**src/rtl/vga_sync_receiver_if.sv**
```systemverilog
// vga_sync_receiver_if: video stream, sample port and status bundle between a VGA source and the receiver.
interface vga_sync_receiver_if;
  logic        pix_en;
  logic        hSync;
  logic        vSync;
  logic        bright;
  logic [7:0]  rgb;
  logic        sample_req;
  logic [9:0]  sample_x;
  logic [9:0]  sample_y;
  logic        err_clr;
  logic [9:0]  x;
  logic [9:0]  y;
  logic        pixel_valid;
  logic [9:0]  line_len;
  logic [15:0] frame_count;
  logic        locked;
  logic        err_hlen;
  logic        err_vlen;
  logic        sample_ack;
  logic [7:0]  sample_rgb;
  modport master (
    output pix_en, hSync, vSync, bright, rgb, sample_req, sample_x, sample_y, err_clr,
    input  x, y, pixel_valid, line_len, frame_count, locked, err_hlen, err_vlen, sample_ack, sample_rgb
  );
  modport slave (
    input  pix_en, hSync, vSync, bright, rgb, sample_req, sample_x, sample_y, err_clr,
    output x, y, pixel_valid, line_len, frame_count, locked, err_hlen, err_vlen, sample_ack, sample_rgb
  );
endinterface

```
**src/rtl/vga_sync_receiver.sv**
```systemverilog
// vga_sync_receiver: recovers pixel coordinates, line/frame timing and lock from a VGA stream,
// and captures the rgb value at a requested pixel.
module vga_sync_receiver #(
  parameter int H_TOTAL     = 801,
  parameter int V_TOTAL     = 522,
  parameter int LOCK_FRAMES = 2
) (
  input logic clk,
  input logic clear,
  vga_sync_receiver_if.slave bus
);
  typedef enum logic {IDLE, WAIT} state_t;
  state_t r_state, w_next;
  logic r_d_hs, r_q_hs, r_d_vs, r_q_vs, r_d_bright;
  logic [7:0] r_d_rgb, r_sample_rgb;
  logic [9:0] r_hcnt, r_vcnt, r_line_len, r_x, r_y, r_sx, r_sy;
  logic [15:0] r_frame_count;
  logic [3:0] r_good_run;
  logic r_h_seen, r_v_seen, r_bad, r_err_h, r_err_v, r_y_pend, r_new_line, r_ack;
  logic w_hfall, w_vfall, w_locked, w_hbad, w_vmeas, w_vbad, w_good, w_hit;
  logic [9:0] w_lines;
  assign w_hfall  = bus.pix_en & r_q_hs & ~r_d_hs;
  assign w_vfall  = bus.pix_en & r_q_vs & ~r_d_vs;
  assign w_locked = r_good_run == 4'(LOCK_FRAMES);
  assign w_hbad   = w_hfall & r_h_seen & (r_hcnt != 10'(H_TOTAL));
  // an hfall coinciding with vfall closes the frame that is ending
  assign w_lines  = r_vcnt + {9'd0, w_hfall};
  assign w_vmeas  = w_vfall & r_v_seen;
  assign w_vbad   = w_vmeas & (w_lines != 10'(V_TOTAL));
  assign w_good   = ~(r_bad | w_hbad | w_vbad);
  always_ff @(posedge clk or posedge clear) begin
    if (clear) begin
      {r_d_hs, r_q_hs, r_d_vs, r_q_vs, r_d_bright} <= '0;
      r_d_rgb       <= '0;
      r_hcnt        <= '0;
      r_vcnt        <= '0;
      r_line_len    <= '0;
      r_x           <= '0;
      r_y           <= '0;
      r_frame_count <= '0;
      r_good_run    <= '0;
      {r_h_seen, r_v_seen, r_bad, r_err_h, r_err_v, r_y_pend, r_new_line} <= '0;
    end else begin
      r_err_h <= (w_hbad & w_locked) | (r_err_h & ~bus.err_clr);
      r_err_v <= (w_vbad & w_locked) | (r_err_v & ~bus.err_clr);
      if (bus.pix_en) begin
        r_d_hs     <= bus.hSync;
        r_q_hs     <= r_d_hs;
        r_d_vs     <= bus.vSync;
        r_q_vs     <= r_d_vs;
        r_d_bright <= bus.bright;
        r_d_rgb    <= bus.rgb;
        r_hcnt     <= w_hfall ? 10'd1 : (r_hcnt == 10'h3FF ? r_hcnt : r_hcnt + 10'd1);
        r_vcnt     <= w_vfall ? 10'd0 : (w_hfall && r_vcnt != 10'h3FF ? r_vcnt + 10'd1 : r_vcnt);
        r_bad      <= ~w_vfall & (r_bad | w_hbad);
        r_y_pend   <= w_vfall | (r_y_pend & ~bus.bright);
        r_new_line <= w_hfall | (r_new_line & ~bus.bright);
        if (w_hfall) r_h_seen <= 1'b1;
        if (w_vfall) r_v_seen <= 1'b1;
        if (w_hfall && r_h_seen) r_line_len <= r_hcnt;
        if (w_vmeas) r_frame_count <= r_frame_count + 16'd1;
        if (w_vmeas) r_good_run <= !w_good ? 4'd0 : (w_locked ? r_good_run : r_good_run + 4'd1);
        else if (w_hbad && w_locked) r_good_run <= 4'd0;
        // x restarts on each bright rising edge; y advances once per line that carries bright
        if (bus.bright) begin
          r_x <= !r_d_bright ? 10'd0 : (r_x == 10'h3FF ? r_x : r_x + 10'd1);
          r_y <= r_y_pend ? 10'd0 : (r_new_line && r_y != 10'h3FF ? r_y + 10'd1 : r_y);
        end
      end
    end
  end
  always_ff @(posedge clk or posedge clear) begin
    if (clear) r_state <= IDLE;
    else r_state <= w_next;
  end
  always_comb begin
    w_hit  = (r_state == WAIT) & bus.pix_en & r_d_bright & (r_x == r_sx) & (r_y == r_sy) & ~bus.sample_req;
    w_next = bus.sample_req ? WAIT : (w_hit ? IDLE : r_state);
  end
  always_ff @(posedge clk or posedge clear) begin
    if (clear) begin
      r_sx         <= '0;
      r_sy         <= '0;
      r_ack        <= 1'b0;
      r_sample_rgb <= '0;
    end else begin
      r_ack <= w_hit;
      if (bus.sample_req) begin
        r_sx <= bus.sample_x;
        r_sy <= bus.sample_y;
      end
      if (w_hit) r_sample_rgb <= r_d_rgb;
    end
  end
  assign bus.x           = r_x;
  assign bus.y           = r_y;
  assign bus.pixel_valid = r_d_bright;
  assign bus.line_len    = r_line_len;
  assign bus.frame_count = r_frame_count;
  assign bus.locked      = w_locked;
  assign bus.err_hlen    = r_err_h;
  assign bus.err_vlen    = r_err_v;
  assign bus.sample_ack  = r_ack;
  assign bus.sample_rgb  = r_sample_rgb;
endmodule
```
**src/flat_wrapper.sv**
```systemverilog
// flat-port wrapper written by rule: the top's interface ports become plain ports
module vga_sync_receiver_flat 
#(
  parameter int H_TOTAL     = 801,
  parameter int V_TOTAL     = 522,
  parameter int LOCK_FRAMES = 2
)
  (clk, clear, bus_pix_en, bus_hSync, bus_vSync, bus_bright, bus_rgb, bus_sample_req, bus_sample_x, bus_sample_y, bus_err_clr, bus_x, bus_y, bus_pixel_valid, bus_line_len, bus_frame_count, bus_locked, bus_err_hlen, bus_err_vlen, bus_sample_ack, bus_sample_rgb);
  vga_sync_receiver_if bus_i ();
  input logic clk;
  input logic clear;
  input wire logic [$bits(bus_i.pix_en)-1:0] bus_pix_en;
  input wire logic [$bits(bus_i.hSync)-1:0] bus_hSync;
  input wire logic [$bits(bus_i.vSync)-1:0] bus_vSync;
  input wire logic [$bits(bus_i.bright)-1:0] bus_bright;
  input wire logic [$bits(bus_i.rgb)-1:0] bus_rgb;
  input wire logic [$bits(bus_i.sample_req)-1:0] bus_sample_req;
  input wire logic [$bits(bus_i.sample_x)-1:0] bus_sample_x;
  input wire logic [$bits(bus_i.sample_y)-1:0] bus_sample_y;
  input wire logic [$bits(bus_i.err_clr)-1:0] bus_err_clr;
  output wire logic [$bits(bus_i.x)-1:0] bus_x;
  output wire logic [$bits(bus_i.y)-1:0] bus_y;
  output wire logic [$bits(bus_i.pixel_valid)-1:0] bus_pixel_valid;
  output wire logic [$bits(bus_i.line_len)-1:0] bus_line_len;
  output wire logic [$bits(bus_i.frame_count)-1:0] bus_frame_count;
  output wire logic [$bits(bus_i.locked)-1:0] bus_locked;
  output wire logic [$bits(bus_i.err_hlen)-1:0] bus_err_hlen;
  output wire logic [$bits(bus_i.err_vlen)-1:0] bus_err_vlen;
  output wire logic [$bits(bus_i.sample_ack)-1:0] bus_sample_ack;
  output wire logic [$bits(bus_i.sample_rgb)-1:0] bus_sample_rgb;
  assign bus_i.pix_en = bus_pix_en;
  assign bus_i.hSync = bus_hSync;
  assign bus_i.vSync = bus_vSync;
  assign bus_i.bright = bus_bright;
  assign bus_i.rgb = bus_rgb;
  assign bus_i.sample_req = bus_sample_req;
  assign bus_i.sample_x = bus_sample_x;
  assign bus_i.sample_y = bus_sample_y;
  assign bus_i.err_clr = bus_err_clr;
  assign bus_x = bus_i.x;
  assign bus_y = bus_i.y;
  assign bus_pixel_valid = bus_i.pixel_valid;
  assign bus_line_len = bus_i.line_len;
  assign bus_frame_count = bus_i.frame_count;
  assign bus_locked = bus_i.locked;
  assign bus_err_hlen = bus_i.err_hlen;
  assign bus_err_vlen = bus_i.err_vlen;
  assign bus_sample_ack = bus_i.sample_ack;
  assign bus_sample_rgb = bus_i.sample_rgb;
  vga_sync_receiver #(.H_TOTAL(H_TOTAL), .V_TOTAL(V_TOTAL), .LOCK_FRAMES(LOCK_FRAMES)) u_core (.clk(clk), .clear(clear), .bus(bus_i));
endmodule
```
**config.mk**
```make
export PLATFORM = asap7
export DESIGN_NAME = vga_sync_receiver_flat
export DESIGN_NICKNAME = d
export VERILOG_FILES = /design/src/rtl/vga_sync_receiver_if.sv /design/src/rtl/vga_sync_receiver.sv /design/src/flat_wrapper.sv
export SDC_FILE = /design/constraint.sdc
export NUM_CORES = 1
export LEC_CHECK = 0
export BUFFER_PORTS_ARGS = -buffer_cell BUFx2_ASAP7_75t_R
export CAP_MARGIN = 20
export CORE_UTILIZATION = 35
export CORNER = BC
export DETAILED_ROUTE_END_ITERATION = 8
export PLACE_DENSITY = 0.53
export SLEW_MARGIN = 0
export SYNTH_ARGS = -nofsm -noshare
export SYNTH_HDL_FRONTEND = slang
export SYNTH_SLANG_ARGS = --single-unit
```
**constraint.sdc**
```tcl
# times in ps, capacitances in fF
create_clock -name clk -period 315 [get_ports clk]
set_input_delay 31.5 -clock clk [delete_from_list [all_inputs] [get_ports clk]]
set_output_delay 31.5 -clock clk [all_outputs]
set_load 0.5 [all_outputs]
```
# == Word-level counts from Yosys, hierarchy flattened ==
# Index checks and enable logic that the tools add are counted.
# op_classes
mul,0
n_div,0
magnitude_cmp,0
n_reduce_logical,17
mux,14
eq_ne,12
n_shift,0
n_bitwise,32
n_addsub,7
# op_table
operator,count
two-way mux 10 bit,8
"adder 10 x 1 -> 10 bit, second input constant",4
"inequality test 10 bit, second input constant",4
bitwise AND 1 bit,20
equality test 10 bit,2
"equality test 10 bit, second input constant",2
"adder 16 x 1 -> 16 bit, second input constant",1
two-way mux 4 bit,4
AND reduction 2 bit,6
adder 10 x 1 -> 10 bit,1
AND reduction 3 bit,3
nonzero test 2 bit,4
NOT 1 bit,6
OR 1 bit,6
"adder 4 x 1 -> 4 bit, second input constant",1
"equality test 4 x 2 -> 1 bit, second input constant",1
logical AND 1 bit,4
"inequality test 3 bit, second input constant",1
two-way mux 1 bit,2
"inequality test 2 x 1 -> 1 bit, second input constant",1
"inequality test 2 bit, second input constant",1
# word_totals
input_bits,36
romBits,0
output_inout_bits,59
latch_bits,0
n_memories,0
word_cells,107
mem_bits_rw,0
regBits,120

# == Logic depth before layout (Yosys ltp) ==
# Gate-level depths: netlist of run 1.
# logic_depth
word_depth,8
depth_mapped,7
depth_no_buf,5

# == Worst setup path after synthesis of run 1 ==
# No wires, ideal clock.
# synth_timing
kind,register to register
from,register u_core.r_hcnt[2]
to,register u_core.r_hcnt[4]
setup_ps,6.0
synth_period_minus_slack_ps,215.4
slack_ps,99.6
n_path_buf,1
required_time_ps,309.0
path_stages_with_launch,7
t_arrival_ps,209.4
path_cell_list,DFFASRHQNx1 OR4x1 OR5x1 OAI21x1 BUFx6f OAI21x1 OA211x2
# synth_via
elab_chain_cells,3
elab_cells_between_ends,6
cone_classes,add/sub: 1; eq/ne: 2; mux: 2; reduce/logical: 1
# synth_lines
item,line_no,text
start: declaration,vga_sync_receiver.sv:16,"logic [9:0] r_hcnt, r_vcnt, r_line_len, r_x, r_y, r_sx, r_sy;"
start signal: assignment,vga_sync_receiver.sv:53,r_hcnt <= w_hfall ? 10'd1 : (r_hcnt == 10'h3FF ? r_hcnt : r_hcnt + 10'd1);
adder 10 x 1 -> 10 bit or equality test 10 bit (tied branches),vga_sync_receiver.sv:53,
two-way mux 10 bit or inequality test 2 x 1 -> 1 bit (tied branches),n/a,
two-way mux 10 bit or AND reduction 2 bit (tied branches),n/a,
# Several ways; a longest one is shown, not always the timed one. The select of a mux whose other input is x is not followed.
# A chain may end at the register's enable or synchronous reset.

# == Worst setup path in the final report of run 1 ==
# layout_timing
from,register u_core.r_hcnt[2]
to,register u_core.r_hcnt[7]
# Same word-level chain as after synthesis.

==> results.txt, run 1 <==
Summed over all instances, the cell type with the most area after synthesis is DFFASRHQNx1_ASAP7_75t_R. The count of final hold-check violations is 0. The post-detailed-placement half-perimeter wirelength is 1400 um.

The congestion estimate from routability-driven global placement came to approximately 0.54. The starting density of the core is between 30% and 40%. TritonCTS built the clock tree.

The die covers 336 um2. The worst pin sits at a relative slew slack of 64.0%. The area of the core came out at 264 um2. Yosys instantiated no cell more often than DFFASRHQNx1_ASAP7_75t_R. The critical-path maximum fanout came out at 15. The number of global-route vias before repair came out at between 6000 and 7000. The transition time at the pin with the least slew margin came out at 115 ps.

Static timing analysis puts the maximum clock frequency at just over 4000 MHz. The instance count of the mapped netlist is 635. The maximum root-to-sink buffer count is 2. The H-tree was split into 4 levels. The routed design has around 1900 um of wire. The number of buffers created by CTS came out at 17. The per-cell routed wire length came out at about 1.9 um.

The final critical path time including I/O delays and setup came out at 245 ps. Setup repair after global routing left no endpoint under its margin. The setup fix buffers added after clock tree synthesis came out at 0. From bottom edge to top edge, the die measures ~18 um. The overall fraction of global-route tracks in use came out at 7.09%. The share of final-layout standard cells stronger than drive strength 1 is 36.6%.

The antenna cell count is 0. The starting DRC count in detailed routing came out at 200. The average via count per standard cell is 6.46. The number of buffers added on ports came out at 94.

Counting flops with an async set or reset pin after synthesis yields a share of 100%. Ranked by instance count, the synthesized netlist is headed by 120 x DFFASRHQNx1_ASAP7_75t_R, 106 x INVx1_ASAP7_75t_R, 61 x OA21x2_ASAP7_75t_R. For this run, design rule violations remaining after detail routing come to 0. The final-report setup violation count is 0. The maximum vdd ir drop came out at 0.00555 V. The leakage dissipation is 58.4 nW.

Pin placement for this block handled 95 I/O pins. The post-route fraction of the period consumed by the critical path came out at 77.6%. The number of iterations in the first detailed-routing pass is 3.

The count of different cell masters after synthesis is 33. After clock tree synthesis, the clock-pin slew on the worst setup and hold paths is between 10 and 15 ps. In this run, synthesis produced a sequential element count of 120. The area taken by flip-flops and latches came out at 45.5 um2.

The cell area that synthesis handed to floorplanning was 93.4 um2. The summed negative setup slack over all endpoints came out at 0 ps. STA classifies the critical path startpoint as a flip-flop. The data arrival at the endpoint of the critical path came out at 291 ps.

By startpoint and endpoint, the worst setup path is classified as reg -> reg. The cell area power density came out at approximately 14000 nW/um2. The number of gates resized after cts is 0. The number of filler cells placed in the layout came out at 1424. The total grt overflow came out at 0. The path class of the tightest hold or removal check is in -> async. The cell sitting at the root of the clock tree is a BUFx4_ASAP7_75t_R.

The total via count after detailed routing came out at roughly 6800. The floorplan row count came out at 60. The post-layout net count is 951.

For the final database, setup skew stands at between 4 and 5 ps. The chip width is about 18 um. The count of antenna-violating nets left after detailed routing is 0. The post-synthesis average cell area is 0.147 um2.

The run finished with clean final reports. The prevailing post-synth register cell is DFFASRHQNx1_ASAP7_75t_R. Across the run, the number of max-cap violations was 0. The sequential-to-total area share from yosys stat is 48.7%.

After synthesis, the cell types taking the most area are DFFASRHQNx1_ASAP7_75t_R 49%, OA21x2_ASAP7_75t_R 6.7%, XNOR2x2_ASAP7_75t_R 5.8%, INVx1_ASAP7_75t_R 5.0%, NAND2x1_ASAP7_75t_R 4.6%. The relative area change from synthesis to final layout is 26.1%. The share of the synthesized area in the top cell type is 48.7%.

For this run, the number of Yosys warnings is 1. Data on the critical path is required at its endpoint by between 300 and 400 ps. For the worst-skew pair, the clock arrives at the later sink with an insertion delay of 63 ps. The sink count of the clock tree came out at 120. The wire length of the first global-routing pass came out at ~3100 um. Entering global routing, the biggest net connects 48 pins. The final core utilization came out at 44.6%.

The number of slew-limit violations in the final report is 0. In the final layout, the multi-input gates occupy slightly above 40 um2. STA classifies the critical path endpoint as a flip-flop.
[final timing paths]
kind | from | end | slack [ps] | cells past startpoint
worst max-delay path | u_core.r_hcnt[2] | u_core.r_hcnt[7] | 70 | 5
worst min-delay path | clear | u_core.bus.frame_count[9] | 0.3 | 3
worst max register to register | u_core.r_hcnt[2] | u_core.r_hcnt[7] | 70 | 5
worst min register to register | u_core.r_v_seen | u_core.r_v_seen | 37 | 1
max in group asynchronous | clear | u_core.r_vcnt[1] | 228 | 4
min in group clk | bus_pix_en | u_core.r_q_vs | 5 | 2
[final cells by class]
cell class | count | share of cell area [%]
Sequential cell | 120 | 38.6
Multi-Input combinational cell | 384 | 35.1
Timing Repair Buffer | 166 | 10.4
Tie cell | 120 | 4.46
Inverter | 106 | 3.96
Clock buffer | 21 | 3.42
Tap cell | 120 | 2.97
Clock inverter | 11 | 1.06
[registers in the layout (all words and copies together) (netlist names), 4 cells and up]
name,cells
u_core.bus.frame_count,16
u_core.r_good_run,4
u_core.r_sx,10
u_core.r_d_rgb,8
u_core.bus.x,10
u_core.r_hcnt,10
u_core.r_vcnt,10
u_core.bus.line_len,10
u_core.bus.y,10
u_core.bus.sample_rgb,8
u_core.r_sy,10
[cells in the final DEF (no fill, tap or decap), types with 2 or more instances in the layout]
cell type                  n
OR5x1_ASAP7_75t_R         16
BUFx3_ASAP7_75t_R          5
XNOR2x2_ASAP7_75t_R       34
TIEHIx1_ASAP7_75t_R      120
AOI21x1_ASAP7_75t_R        9
AOI22x1_ASAP7_75t_R        9
AND4x1_ASAP7_75t_R        19
INVx4_ASAP7_75t_R          2
OA211x2_ASAP7_75t_R        8
INVx5_ASAP7_75t_R          6
AOI211x1_ASAP7_75t_R       2
DFFASRHQNx1_ASAP7_75t_R  120
AO32x1_ASAP7_75t_R         5
BUFx2_ASAP7_75t_R        161
AO22x1_ASAP7_75t_R         9
BUFx10_ASAP7_75t_R        16
AO221x1_ASAP7_75t_R        5
AO21x1_ASAP7_75t_R        19
AND2x2_ASAP7_75t_R        18
OR2x2_ASAP7_75t_R         18
OR3x1_ASAP7_75t_R         27
INVx3_ASAP7_75t_R          3
OR4x1_ASAP7_75t_R         10
AND3x1_ASAP7_75t_R        11
NOR2x1_ASAP7_75t_R        20
INVx1_ASAP7_75t_R        105
OA21x2_ASAP7_75t_R        61
NAND2x1_ASAP7_75t_R       49
NAND3x1_ASAP7_75t_R        2
BUFx8_ASAP7_75t_R          2
AND5x1_ASAP7_75t_R        15
OAI21x1_ASAP7_75t_R       13
[worst max-delay path, stage by stage, from the launching register on]
cell and delay (ps):
DFFASRHQNx1_ASAP7_75t_R 54, OR4x1_ASAP7_75t_R 42, OR5x1_ASAP7_75t_R 45, OAI21x1_ASAP7_75t_R 47
AO21x1_ASAP7_75t_R 23, OA21x2_ASAP7_75t_R 16
[what timing repair did]
| item | in CTS | in global routing |
|---|---|---|
| endpoints found under the hold margin | 77 | 0 |
| hold buffers | 66 | 0 |
| setup endpoints to repair | 0 | 0 |
[power breakdown]
group | switching [mW] | internal [mW]
Clock | 0.273 | 0.377
Combinational | 0.187 | 0.214
Sequential | 0.0920 | 0.534
[stage by stage]
step	cells	cell area (um2)	worst slack, ps	hold WS [ps]	total power, mW
final	1048	118	70.4	0.250	1.68
after global routing	1048	118	63.1	1.87	1.74
after CTS	1048	118	70.6	1.27	1.69
after detailed placement	950	108	75.3	36.1	1.02
after global placement	950	108	76.9	36.2	1.02
after floorplan	754	98.6	61.0	27.0	0.930
[per-layer routing]
layer / wire length [um] / track usage, %
M4: 135 / 2.35
M6: 0 / 0
M3: 955 / 14.5
M2: 792 / 16.0
M5: 55 / 1.96
M7: 0 / 0
[cell families (layout without fill, tap and decap cells)]
group	Yosys count	in the layout	synth area share [%]
xor gates and xnor gates	36	36	6.20
DFF	120	120	48.7
buffers and inverters	130	304	7.01
other	1	120	0.0468
and+or+nand+nor	206	206	20.9
AOI/OAI and AO/OA	142	142	17.1
(Power assumes the default switching activity.)
==> inputs of run 2 (changes only) <==
Clock period 315 ps to 240 ps, I/O delays scaled along.
==> run 2 against run 1 <==
Effect of this change:
- sequential share of layout area decreased by 1.3 points
- design area increased by 3.6%
- register-to-register slack got worse by 52 ps
- critical path depth unchanged
- flip-flop and latch count is the same
- clock skew shrank 0.51 ps
- combinational power up 53%
- via count up 3.4%
- setup slack worse by 52 ps
- routed wire length rose by 2.8%
- die area unchanged
- final cell count increased by 5.1%
- largest power group unchanged
==> results.txt, run 2 (synthesis gave the netlist of run 1 again) <==
The number of iterations in the first detailed-routing pass came out at 6 (+3). In this run the critical register-to-register path is captured at u_core.bus.sample_rgb[7]. The maximum operating frequency came to 4510 MHz (+10%). The routed wire length is 1990 um (+2.8%). The number of ports placed on the die boundary was 95 (unchanged).

The sink count of the clock tree is 120 (unchanged). The count of H-tree levels built during CTS came to 4 (unchanged). The CTS tree is built. The number of buffers created by CTS came out at 17 (unchanged). The maximum root-to-sink buffer count came out at 2 (unchanged).

The post-route fraction of the period consumed by the critical path came out at 92.3% (+15 points). The post-detailed-placement half-perimeter wirelength is 1460 um (+4.4%). The share of final-layout standard cells stronger than drive strength 1 came out at 40.1% (+3.4 points).

The headroom to the max-slew limit came out at 59.0% (-5.0 points). The master cell of the clock root buffer is BUFx4_ASAP7_75t_R. The type of destination of the critical path is a flip-flop.

The summed negative setup slack over all endpoints came out at 0 ps (unchanged). The run finished with clean final reports. The number of slew-limit violations in the final report came out at 0 (unchanged). The chip width is 18.3 um (unchanged). The library cell used most frequently in the layout, excluding fill and tap cells, is BUFx2_ASAP7_75t_R. The M2 layer wirelength in the final routing came out at 796 um (+0.51%). The clock network latency to the later pin of the worst-skew pair is 63 ps (about the same). The worst setup path is launched from a flip-flop.

Setup repair after global routing left no endpoint under its margin. The die outline area came out at 336 um2 (unchanged). In this run the worst hold path is classified as in -> reg.

The maximum vdd ir drop is 0.00679 V (+22%). The data arrival at the endpoint of the critical path came to 267 ps (-24 ps). The routability congestion estimate came out at 0.550 (+2.2%). The number of buffers added on ports is 94 (unchanged).

The clock-pin slew of the registers on the worst-case setup and hold paths came out at 11 ps (-2 ps). The total via count after detailed routing came out at 7007 (+3.4%). The average via count per standard cell is 6.36 (-1.5%). The library cells used most frequently in the layout, excluding fill and tap cells, are 195 x BUFx2_ASAP7_75t_R, 120 x DFFASRHQNx1_ASAP7_75t_R, 120 x TIEHIx1_ASAP7_75t_R, 105 x INVx1_ASAP7_75t_R, 61 x OA21x2_ASAP7_75t_R.

The startpoint identified for the worst hold timing path is bus_err_clr. The wire length on M4 came out at 133 um (-1.5%). The cell area after placement came out at 110 um2 (+1.8%).

The maximum clock skew at final layout is 4.25 ps (-0.508 ps). The number of filler cells placed in the layout is 1470 (+3.2%). The critical-path maximum fanout was 9 (-6). The depth of the worst register-to-register path is 5 (unchanged).

The residual DRC count is 0 (unchanged). The per-cell routed wire length came to 1.81 um (-2.1%). The leakage dissipation came out at 62.5 nW (+7.0%). The starting density of the core is 35.4% (unchanged). The floorplan row count is 60 (unchanged).

The worst setup slack before clock tree synthesis is 22.4 ps (-52.9 ps). The largest net degree at the start of global routing is 54 (+13%). The worst hold path terminates at u_core.bus.err_vlen. The post-layout net count came out at 1005 (+5.7%). The area of the core is 264 um2 (unchanged). The final setup slack of the worst path is 18.5 ps (-51.9 ps). The number of global-route vias before repair is 6432 (-1.3%).

The minimum hold slack is 2.11 ps (+1.86 ps). The number of flip-flops under the largest register name came out at 16 (unchanged). The antenna cell count is 0 (unchanged). The worst register-to-register path begins at u_core.r_sy[2]. The class of the most critical setup path is reg -> reg. The wire length of the first global-routing pass is 3200 um (+2.1%). The total length of routed M3 wires came out at 1010 um (+6.2%). The number of gates resized after cts came out at 0 (unchanged). The highest layer touched by signal routing is M5. The cell area power density came out at 18700 nW/um2 (+32%). The max-capacitance violation count came out at 0 (unchanged). The data required time at the worst endpoint is 286 ps (-76 ps). The count of final hold-check violations is 0 (unchanged). The finished layout cell area is 122 um2 (+3.6%).

The transition time at the pin with the least slew margin came out at 131 ps (+15.9 ps). Along the worst hold path, the cell count comes to 5. The reg-to-reg setup timing slack came to 19 ps (-52 ps). The final core utilization came out at 46.2% (+1.6 points). The starting DRC count in detailed routing is 189 (-5.5%).

The overall fraction of global-route tracks in use was 7.31% (+0.22 points). The final critical path time including I/O delays and setup was 221 ps (-23.1 ps). The total grt overflow is 0 (unchanged).

The final-report setup violation count is 0 (unchanged). The count of antenna-violating nets left after detailed routing is 0 (unchanged). The relative area change from synthesis to final layout came out at 30.6%. The height of the chip is 18.3 um (unchanged).
## run 2: cell types whose count changed in the layout (fill, tap and decap cells not counted)
cell                      before  now
BUFx3_ASAP7_75t_R              5   26
BUFx8_ASAP7_75t_R              2    3
INVx4_ASAP7_75t_R              2    0
CKINVDCx5p33_ASAP7_75t_R       1    0
BUFx6f_ASAP7_75t_R             1    2
BUFx12_ASAP7_75t_R             1    3
INVx3_ASAP7_75t_R              3    5
BUFx2_ASAP7_75t_R            161  195
INVx5_ASAP7_75t_R              6    1
## run 2: area by class of cell
type | count | area, um2 | area share (%)
sequential | 120 | 45.5 | 37.3
inverter | 106 | 4.67 | 3.82
tap | 120 | 3.50 | 2.87
clock buffer | 26 | 4.81 | 3.94
multi-input combinational | 384 | 41.3 | 33.9
clock inverter | 5 | 0.394 | 0.323
tie | 120 | 5.25 | 4.30
timing repair buffer | 220 | 16.6 | 13.6
## run 2: routing by layer
layer	track usage [%]	vias to the layer above
M1	-	2716
M2	16.7	3936
M3	14.8	295
M4	2.42	60
M5	1.87	0
M6	0	0
M7	0	-
## run 2: what timing repair did
action                    4_1_cts  5_1_grt
hold endpoints to repair       88        5
setup buffers                   0        0
hold buffers                   95        3
## run 2: critical path, cell delays in order, from the launching register on
cell and delay (ps):
DFFASRHQNx1_ASAP7_75t_R 50, XNOR2x2_ASAP7_75t_R 25, AND5x1_ASAP7_75t_R 30, AND5x1_ASAP7_75t_R 30, AND4x1_ASAP7_75t_R 44, OA21x2_ASAP7_75t_R 24
## run 2: worst max-delay path by stage
| stage | startpoint | slack (ps) | cells after the start | to |
|---|---|---|---|---|
| finish | u_core.r_sy[2] | 19 | 5 | u_core.bus.sample_rgb[7] |
| global route | u_core.r_sy[2] | 13 | 5 | u_core.bus.sample_rgb[7] |
| CTS | u_core.r_sy[2] | 19 | 5 | u_core.bus.sample_rgb[7] |
| detailed placement | u_core.r_sy[2] | 22 | 5 | u_core.bus.sample_rgb[6] |
| global placement | u_core.r_sy[2] | 24 | 5 | u_core.bus.sample_rgb[6] |
| floorplan | u_core.r_hcnt[2] | 25 | 6 | u_core.r_hcnt[4] |
## run 2: power by group
part	total [mW]	switching [mW]	leakage, nW	internal [mW]
Sequential	0.797	0.0951	13.4	0.701
Clock	0.879	0.320	4.76	0.559
Combinational	0.612	0.285	44.4	0.328
Total	2.29	0.699	62.5	1.59
## run 2: through the flow
stage | total power, mW | cells
after floorplan | 1.22 | 754
after global placement | 1.38 | 972
after detailed placement | 1.38 | 972
after CTS | 2.31 | 1098
after global routing | 2.37 | 1101
final | 2.29 | 1101
